## src/rtl/uart_pkg.sv

```systemverilog
// Shared types and constants for the FIFO-fed UART transmitter.
package uart_pkg;

    localparam int   UART_DATA_BITS  = 8;
    localparam logic UART_IDLE_LEVEL = 1'b1;

    typedef enum logic [2:0] {
        ST_IDLE,
        ST_FETCH,
        ST_LATCH,
        ST_START,
        ST_DATA,
        ST_PARITY,
        ST_STOP
    } uart_tx_state_t;

endpackage

```

## src/rtl/uart_baud_tick.sv

```systemverilog
// Bit-period timer: tick is high in the last clk cycle of each CLKS_PER_BIT period.
module uart_baud_tick #(
    parameter int CLKS_PER_BIT = 16
) (
    input  logic clk,
    input  logic reset,
    input  logic clear,
    output logic tick
);

    localparam int               CNT_W = (CLKS_PER_BIT > 1) ? $clog2(CLKS_PER_BIT) : 1;
    localparam logic [CNT_W-1:0] LAST  = CNT_W'(CLKS_PER_BIT - 1);

    logic [CNT_W-1:0] cnt_q, cnt_d;

    always_comb begin
        cnt_d = cnt_q;
        if (clear || (cnt_q == LAST)) begin
            cnt_d = '0;
        end else begin
            cnt_d = cnt_q + CNT_W'(1);
        end
    end

    always_ff @(posedge clk or posedge reset) begin
        if (reset) begin
            cnt_q <= '0;
        end else begin
            cnt_q <= cnt_d;
        end
    end

    assign tick = (cnt_q == LAST) && !clear;

endmodule

```

## src/rtl/fifo_uart_tx.sv

```systemverilog
// Pops bytes from a registered-read FIFO and sends them as 8N1 UART frames.
// Define UART_TX_PARITY_EN to add an even-parity bit after the data bits.
module fifo_uart_tx
    import uart_pkg::*;
#(
    parameter int CLKS_PER_BIT = 16,
    parameter int DATA_W       = 8
) (
    input  logic              clk,
    input  logic              reset,
    input  logic              fifo_empty,
    input  logic [DATA_W-1:0] fifo_data,
    output logic              fifo_rd_en,
    output logic              tx,
    output logic              busy,
    output logic              frame_done
);

    localparam logic [2:0] LAST_BIT = 3'(UART_DATA_BITS - 1);

    uart_tx_state_t    state_q, state_d;
    logic [DATA_W-1:0] shift_q, shift_d;
    logic [2:0]        bit_q, bit_d;
    logic              tx_q, tx_d;
    logic              rd_en_q, rd_en_d;
    logic              baud_clr;
    logic              tick;
`ifdef UART_TX_PARITY_EN
    logic              parity_q, parity_d;
`endif

    uart_baud_tick #(
        .CLKS_PER_BIT (CLKS_PER_BIT)
    ) u_baud (
        .clk   (clk),
        .reset (reset),
        .clear (baud_clr),
        .tick  (tick)
    );

    always_comb begin
        state_d  = state_q;
        shift_d  = shift_q;
        bit_d    = bit_q;
        baud_clr = 1'b0;
`ifdef UART_TX_PARITY_EN
        parity_d = parity_q;
`endif
        case (state_q)
            ST_IDLE: begin
                baud_clr = 1'b1;
                if (!fifo_empty) begin
                    state_d = ST_FETCH;
                end
            end
            // fifo_empty is not rechecked here: only our own pop can drain the FIFO
            ST_FETCH: begin
                baud_clr = 1'b1;
                state_d  = ST_LATCH;
            end
            ST_LATCH: begin
                baud_clr = 1'b1;
                shift_d  = fifo_data;
`ifdef UART_TX_PARITY_EN
                parity_d = ^fifo_data;
`endif
                state_d  = ST_START;
            end
            ST_START: begin
                if (tick) begin
                    bit_d   = '0;
                    state_d = ST_DATA;
                end
            end
            ST_DATA: begin
                if (tick) begin
                    shift_d = shift_q >> 1;
                    if (bit_q == LAST_BIT) begin
                        bit_d = '0;
`ifdef UART_TX_PARITY_EN
                        state_d = ST_PARITY;
`else
                        state_d = ST_STOP;
`endif
                    end else begin
                        bit_d = bit_q + 3'd1;
                    end
                end
            end
`ifdef UART_TX_PARITY_EN
            ST_PARITY: begin
                if (tick) begin
                    state_d = ST_STOP;
                end
            end
`endif
            ST_STOP: begin
                if (tick) begin
                    state_d = ST_IDLE;
                end
            end
            default: begin
                state_d = ST_IDLE;
            end
        endcase

        // tx and rd_en are registered from the state being entered
        case (state_d)
            ST_START: tx_d = 1'b0;
            ST_DATA:  tx_d = shift_d[0];
`ifdef UART_TX_PARITY_EN
            ST_PARITY: tx_d = parity_d;
`endif
            default:  tx_d = UART_IDLE_LEVEL;
        endcase
        rd_en_d = (state_d == ST_FETCH);
    end

    always_ff @(posedge clk or posedge reset) begin
        if (reset) begin
            state_q  <= ST_IDLE;
            shift_q  <= '0;
            bit_q    <= '0;
            tx_q     <= UART_IDLE_LEVEL;
            rd_en_q  <= 1'b0;
`ifdef UART_TX_PARITY_EN
            parity_q <= 1'b0;
`endif
        end else begin
            state_q  <= state_d;
            shift_q  <= shift_d;
            bit_q    <= bit_d;
            tx_q     <= tx_d;
            rd_en_q  <= rd_en_d;
`ifdef UART_TX_PARITY_EN
            parity_q <= parity_d;
`endif
        end
    end

    assign tx         = tx_q;
    assign fifo_rd_en = rd_en_q;
    assign busy       = (state_q != ST_IDLE);
    assign frame_done = (state_q == ST_STOP) && tick;

endmodule

```

## config.mk

```make
export PLATFORM = asap7
export DESIGN_NAME = fifo_uart_tx
export DESIGN_NICKNAME = d
export VERILOG_FILES = /design/src/rtl/uart_pkg.sv /design/src/rtl/uart_baud_tick.sv /design/src/rtl/fifo_uart_tx.sv
export SDC_FILE = /design/constraint.sdc
export NUM_CORES = 1
export LEC_CHECK = 0
export ABC_CLOCK_PERIOD_IN_PS = 188
export BUFFER_PORTS_ARGS = -buffer_cell BUFx2_ASAP7_75t_R
export CAP_MARGIN = 20
export CORE_AREA = 1.5 1.5 7.2 7.4
export CORNER = BC
export CTS_BUF_LIST = BUFx8_ASAP7_75t_R BUFx16f_ASAP7_75t_R
export CTS_CLUSTER_SIZE = 40
export DETAILED_ROUTE_END_ITERATION = 7
export DIE_AREA = 0 0 8.7 8.9
export PLACE_DENSITY_LB_ADDON = 0.3
export SYNTH_ARGS = -nofsm -noshare
export SYNTH_HDL_FRONTEND = slang
export SYNTH_SLANG_ARGS = --single-unit
```

## constraint.sdc

```tcl
# times in ps, capacitances in fF
create_clock -name clk -period 188 [get_ports clk]
set_clock_uncertainty 20 [all_clocks]
set_input_delay 37.6 -clock clk [delete_from_list [all_inputs] [get_ports clk]]
set_output_delay 37.6 -clock clk [all_outputs]
set_load 3 [all_outputs]
```

==> results.json, run 1 <==
{
  "status": "finished, violations left",
  "violations": "setup timing",
  "cts_sinks": 20,
  "cts_tree": "done",
  "clk_latency_ps": 34,
  "port_buffers": 14,
  "die_x_um": 8.70,
  "ant_nets": 0,
  "grt_pass1_vias": 1221,
  "yosysTopAreaCellShare_pct": 47.8,
  "ys_ff_latch": 20,
  "drive_gt1_share_pct": 45.0,
  "dieArea_um2": 77.4,
  "dp.cells": 195,
  "grt_setup_unrepaired": "true",
  "setup_viol_count_final": 12,
  "drt_first_pass_iters": 2,
  "worst-path-buf-inv": 1,
  "rows": 21,
  "finalCritPeriodShare_pct": 116,
  "grt_first_pass_wirelength_um": 530,
  "clk_transition_reported_paths_ps": 11,
  "root_buffer": "BUFx8",
  "vias_per_cell": 5.76,
  "utilization_pct": 71.0,
  "worstHoldStart": "fifo_empty",
  "vias": 1227,
  "avgSynthCellArea_um2": 0.147,
  "routed_wl_um": 327,
  "critPathMaxStageDelay_ps": 44,
  "final_cells": 213,
  "crit_start": "u_baud.cnt_q[0]$_DFF_PP0_",
  "grtUsageTotal_pct": 5.20,
  "maxCapViolations": 0,
  "coreArea_um2": 32.1,
  "syn2layout_area_growth_pct": 44.1,
  "yosysTopAreaCell": "DFFASRHQNx1",
  "rrSetupSlack_ps": -19,
  "grt.overflow.total": 0,
  "cp.arrival_ps": 160,
  "finalWeightedCongestion": 0.468,
  "worst_setup_path_end_kind": "output pin",
  "path_cells": "OR4x2 > NOR2x1 > AND3x4 > BUFx6f",
  "io_pins": 15,
  "drt_iter0_markers": 21,
  "min_path_type": "in -> reg",
  "synth_area_um2": 15.8,
  "cp_max_fo": 2,
  "wl_per_cell_um": 1.54,
  "grt_max_degree": 14,
  "synth.distinct_cells": 29,
  "fillers": 148,
  "cts_buffer_depth": 2,
  "route.detailed.drc": 0,
  "die_h_um": 8.90,
  "worst_setup_path_start_kind": "flop",
  "max_freq_ghz": 4.60,
  "timing.rr.start": "u_baud.cnt_q[2]$_DFF_PP0_",
  "nets": 184,
  "hold_viol": 0,
  "period_needed_ps": 217,
  "synthCells": 108,
  "slew_headroom_pct": 74.2,
  "yosys-top-cells-area": "DFFASRHQNx1, AO22x1, AO21x1",
  "worst_pin_slew_ps": 82.5,
  "drv_slew": 0,
  "h-tree-depth": 1,
  "power_leakage_nw": 13.8,
  "path_class": "reg -> out",
  "power_density_nw_per_um2": 32000,
  "initial_core_util_pct": 49.3,
  "diodes": 0,
  "fin_ws_ps": -29.4,
  "yosys_warnings": 1,
  "yosysSeqAreaShare_pct": 47.8,
  "crit_family": "simple AND/OR/NAND/NOR gates",
  "cts_made_buffers": 3,
  "required_ps": 130,
  "place_hpwl_um": 227,
  "hold-worst-slack_ps": 0.670,
  "cp_slowest_cell": "DFFASRHQNx1",
  "max-vdd-ir-drop_uv": 19500
}
==> repair_timing <==
action                     in CTS  in global routing
hold buffers                    1                  0
gates cloned                    1                  0
hold endpoints to repair        1                  0
pin swaps                       5                  4
setup buffers                  10                  4
resized for setup              16                  6
setup endpoints to repair       9                 12
==> cell usage after synthesis <==
| library cell | count |
|---|---|
| AO32x1 | 1 |
| NOR3x1 | 2 |
| INVx1 | 16 |
| AND3x1 | 5 |
| BUFx6f | 1 |
| NOR2x1 | 6 |
| OA31x2 | 2 |
| INVx3 | 1 |
| OR5x2 | 1 |
| OR4x1 | 1 |
| NAND3x1 | 1 |
| BUFx3 | 2 |
| AO221x1 | 1 |
| TIEHIx1 | 1 |
| BUFx2 | 2 |
| XOR2x2 | 1 |
| OR5x1 | 2 |
| OA211x2 | 3 |
| OAI21x1 | 2 |
| OA21x2 | 2 |
| NAND2x1 | 6 |
| AOI21x1 | 1 |
| OR2x2 | 3 |
| DFFASRHQNx1 | 20 |
| OR4x2 | 1 |
| AO22x1 | 7 |
| AO21x1 | 9 |
| OR3x1 | 4 |
| AND2x2 | 4 |
==> registers in the layout, indices dropped and copies added (netlist names) <==
register / count
bit_q: 3
shift_q: 8
u_baud.cnt_q: 4
fifo_rd_en: 1
tx: 1
state_q: 3
==> worst min-delay path, stage by stage <==
cell	delay (ps)
BUFx2	10
INVx1	5
AND2x2	14
==> power breakdown <==
part,total [mW],switching [mW],internal (mW)
Clock,0.121,0.0486,0.0725
Sequential,0.248,0.0308,0.217
Combinational,0.362,0.155,0.206
Total,0.731,0.235,0.496
==> routing by layer <==
layer  GRT usage, %  part of all wire, %  wire [um]  vias to the layer above
M1                -                    -          -                      476
M2             10.4                   36        119                      663
M3             11.6                   52        171                       74
M4             1.25                  6.7         22                       14
M5             1.79                  4.0         13                        0
M6                0                    0          0                        0
M7                0                    0          0                        -
==> placed cells by master (no fill, tap or decap), types with 3 or more instances in the layout <==
cell	n
AND2x2	4
AND3x4	3
AO21x1	9
AO22x1	3
AO22x2	4
BUFx2	13
BUFx3	26
BUFx6f	5
BUFx8	3
DFFASRHQNx1	20
INVx1	15
NAND2x1	6
NOR2x1	4
OA211x2	3
OR2x2	3
OR3x1	4
TIEHIx1	20
==> layout make-up <==
cell class                 instances  area (um^2)  area share (%)
tap                               42         1.22            5.36
multi-input combinational         65         7.51            32.9
clock buffer                       3        0.525            2.30
inverter                          17        0.787            3.45
tie                               20        0.875            3.83
sequential                        20         7.58            33.2
timing repair buffer              46         4.33            19.0
==> cell families after synthesis <==
logic type             after synthesis  synth area share [%]
buffers and inverters               22                  7.82
flip-flops                          20                  47.8
AND/OR/NAND/NOR                     36                  22.2
AO/OA/AOI/OAI                       28                  20.9
other                                1                 0.276
XOR/XNOR                             1                  1.01
==> per-stage QoR <==
step           TNS, ps  instance area (um^2)  worst slack (ps)  total power, mW
2_1_floorplan    -34.4                  16.8             -11.3            0.475
3_3_place_gp     -6.82                  20.1             -3.64            0.530
3_5_place_dp     -12.3                  20.1             -6.21            0.536
4_1_cts          -98.5                  22.4             -26.6            0.713
5_1_grt           -159                  22.8             -32.2            0.754
6_report          -122                  22.8             -29.4            0.731
==> worst paths after layout <==
kind / end / cells after the start
setup / recovery: frame_done / 4
hold / removal: fifo_rd_en$_DFF_PP0_ / 3
setup reg to reg: bit_q[1]$_DFFE_PP0P_ / 6
hold reg to reg: shift_q[2]$_DFFE_PP0P_ / 2
max in group asynchronous: state_q[1]$_DFF_PP0_ / 3
min in group asynchronous: u_baud.cnt_q[0]$_DFF_PP0_ / 2
No activity file was read; power rests on OpenSTA's default activity.
==> run 2, diff against run 1 <==
--- a/config.mk
+++ b/config.mk
@@ -5,15 +5,14 @@
 export SDC_FILE = /design/constraint.sdc
 export NUM_CORES = 1
 export LEC_CHECK = 0
-export ABC_CLOCK_PERIOD_IN_PS = 188
+export ABC_CLOCK_PERIOD_IN_PS = 228
 export BUFFER_PORTS_ARGS = -buffer_cell BUFx2_ASAP7_75t_R
-export CAP_MARGIN = 20
-export CORE_AREA = 1.5 1.5 7.2 7.4
+export CORE_AREA = 1.5 1.5 6.9 7.1
 export CORNER = BC
 export CTS_BUF_LIST = BUFx8_ASAP7_75t_R BUFx16f_ASAP7_75t_R
 export CTS_CLUSTER_SIZE = 40
 export DETAILED_ROUTE_END_ITERATION = 7
-export DIE_AREA = 0 0 8.7 8.9
+export DIE_AREA = 0 0 8.4 8.6
 export PLACE_DENSITY_LB_ADDON = 0.3
 export SYNTH_ARGS = -nofsm -noshare
 export SYNTH_HDL_FRONTEND = slang
==> constraint.sdc (replaced) <==
# times in ps, capacitances in fF
create_clock -name clk -period 228 [get_ports clk]
set_clock_uncertainty 20 [all_clocks]
set_input_delay 45.6 -clock clk [delete_from_list [all_inputs] [get_ports clk]]
set_output_delay 45.6 -clock clk [all_outputs]
set_load 3 [all_outputs]
==> results.json, run 2 (synthesis gave the netlist of run 1 again) <==
{
  "status": "finished, final reports clean",
  "finalCritPeriodShare_pct": 98.6,
  "io_pins": 15,
  "cts_tree": "done",
  "period_needed_ps": 225,
  "drv_slew": 0,
  "fillers": 155,
  "p_switching_mw": 0.176,
  "required_ps": 162,
  "grt_setup_unrepaired": "true",
  "p_int_mw": 0.360,
  "worst_setup_path_start_kind": "flop",
  "vias_per_cell": 5.96,
  "worst_pin_slew_ps": 74.9,
  "timing.rr.start": "state_q[0]$_DFF_PP0_",
  "grtUsageTotal_pct": 4.80,
  "finalWeightedCongestion": 0.479,
  "die_h_um": 8.60,
  "syn2layout_area_growth_pct": 26.1,
  "max-vdd-ir-drop_uv": 13800,
  "final_cell_mix": "DFFASRHQNx1, TIEHIx1, INVx1",
  "grt_pass1_vias": 1018,
  "ff2ff_path_depth": 4,
  "nets": 164,
  "p_clk_share_pct": 18.7,
  "ant_nets": 0,
  "wl_per_cell_um": 1.51,
  "largest_register_ff_count": 8,
  "path_class": "reg -> out",
  "power_leakage_nw": 9.72,
  "maxCapViolations": 0,
  "reg_top3": "shift_q (8), u_baud.cnt_q (4)",
  "cts_sinks": 20,
  "drt_first_pass_iters": 2,
  "diodes": 0,
  "clk_transition_reported_paths_ps": 11,
  "seq_area_um2": 7.58,
  "die_x_um": 8.40,
  "cp.arrival_ps": 159,
  "swShare_pct": 32.8,
  "hold_viol": 0,
  "drive_gt1_share_pct": 31.1,
  "rrSetupSlack_ps": 22,
  "max_freq_ghz": 4.45,
  "combPwrFrac_pct": 43.0,
  "root_buffer": "BUFx8",
  "tns_ps": 0,
  "vias": 1138,
  "place_hpwl_um": 210,
  "slew_headroom_pct": 76.6,
  "worst_setup_path_end_kind": "output pin",
  "routed_wl_um": 288,
  "setup_viol_count_final": 0,
  "fin_ws_ps": 3.08,
  "grt_first_pass_wirelength_um": 453,
  "drt_iter0_markers": 20,
  "min_path_type": "in -> async",
  "cts_buffer_depth": 2,
  "multi_input_area_um2": 6.98,
  "power_frac_seq_pct": 38.3,
  "h-tree-depth": 1,
  "rows": 20,
  "initial_core_util_pct": 54.9,
  "cp_max_fo": 2,
  "cts_made_buffers": 3,
  "regMostFlops": "shift_q",
  "route.detailed.drc": 0,
  "grt.overflow.total": 0,
  "grt_max_degree": 13,
  "coreArea_um2": 28.9,
  "dieArea_um2": 72.2,
  "port_buffers": 14,
  "power_density_nw_per_um2": 26800,
  "r2r-end": "shift_q[3]$_DFFE_PP0P_",
  "clk_latency_ps": 34,
  "dp_slack_ps": 22.8
}
run 2: cell types whose count changed in the layout (fill, tap and decap cells not counted), sizes merged:
cell and delta:
BUF -20
run 2: power groups by stage:
stage | Combinational (mW) | Sequential, mW | Clock [mW]
floorplan | 0.178 | 0.213 | 0
global placement | 0.206 | 0.210 | 0
detailed placement | 0.210 | 0.211 | 0
CTS | 0.219 | 0.207 | 0.101
global route | 0.240 | 0.207 | 0.105
finish | 0.230 | 0.205 | 0.100
run 2: per-layer routing:
layer / track usage, % / routed length (um) / vias to the layer above
M7: 0 / 0 / -
M6: 0 / 0 / 0
M5: 2.51 / 18 / 0
M4: 1.46 / 23 / 17
M3: 8.98 / 145 / 65
M2: 10.7 / 101 / 620
M1: - / - / 436
run 2: worst max-delay path by stage:
stage	end	cells after the start	slack [ps]	from
after detailed placement	frame_done	4	23	u_baud.cnt_q[3]$_DFF_PP0_
after global placement	frame_done	4	25	u_baud.cnt_q[3]$_DFF_PP0_
final	frame_done	4	3	u_baud.cnt_q[2]$_DFF_PP0_
after floorplan	bit_q[1]$_DFFE_PP0P_	4	23	u_baud.cnt_q[0]$_DFF_PP0_
after global routing	frame_done	4	-1	u_baud.cnt_q[0]$_DFF_PP0_
after CTS	frame_done	4	0.1	state_q[1]$_DFF_PP0_
run 2: layout make-up:
cell class                      count  area share [%]
Clock buffer                        3            2.63
Inverter                           17            3.87
Multi-Input combinational cell     65            34.9
Sequential cell                    20            37.9
Tap cell                           40            5.84
Tie cell                           20            4.38
Timing Repair Buffer               26            10.4
run 2: critical path, stage by stage, from the launching register on:
cell	delay, ps
DFFASRHQNx1	43
OR4x2	36
NOR2x1	12
AND3x1	19
BUFx3	15
run 2: metrics by stage:
stage	area (um^2)	hold WS [ps]	std cells	utilization (%)	total power, mW
after floorplan	16.7	25.8	127	-	0.392
after global placement	19.0	26.7	183	65.9	0.416
after detailed placement	19.0	27.2	183	65.9	0.421
after CTS	19.7	5.70	188	68.3	0.527
after global routing	20.0	5.05	191	69.2	0.551
final	20.0	5.49	191	69.2	0.536
run 2: timing repair:
item                                    in CTS  in global routing
gates resized for setup                      0                  1
gates cloned                                 0                  0
setup buffers                                2                  3
hold buffers                                 0                  0
endpoints found under the setup margin       1                  2
pin swaps                                    1                  1
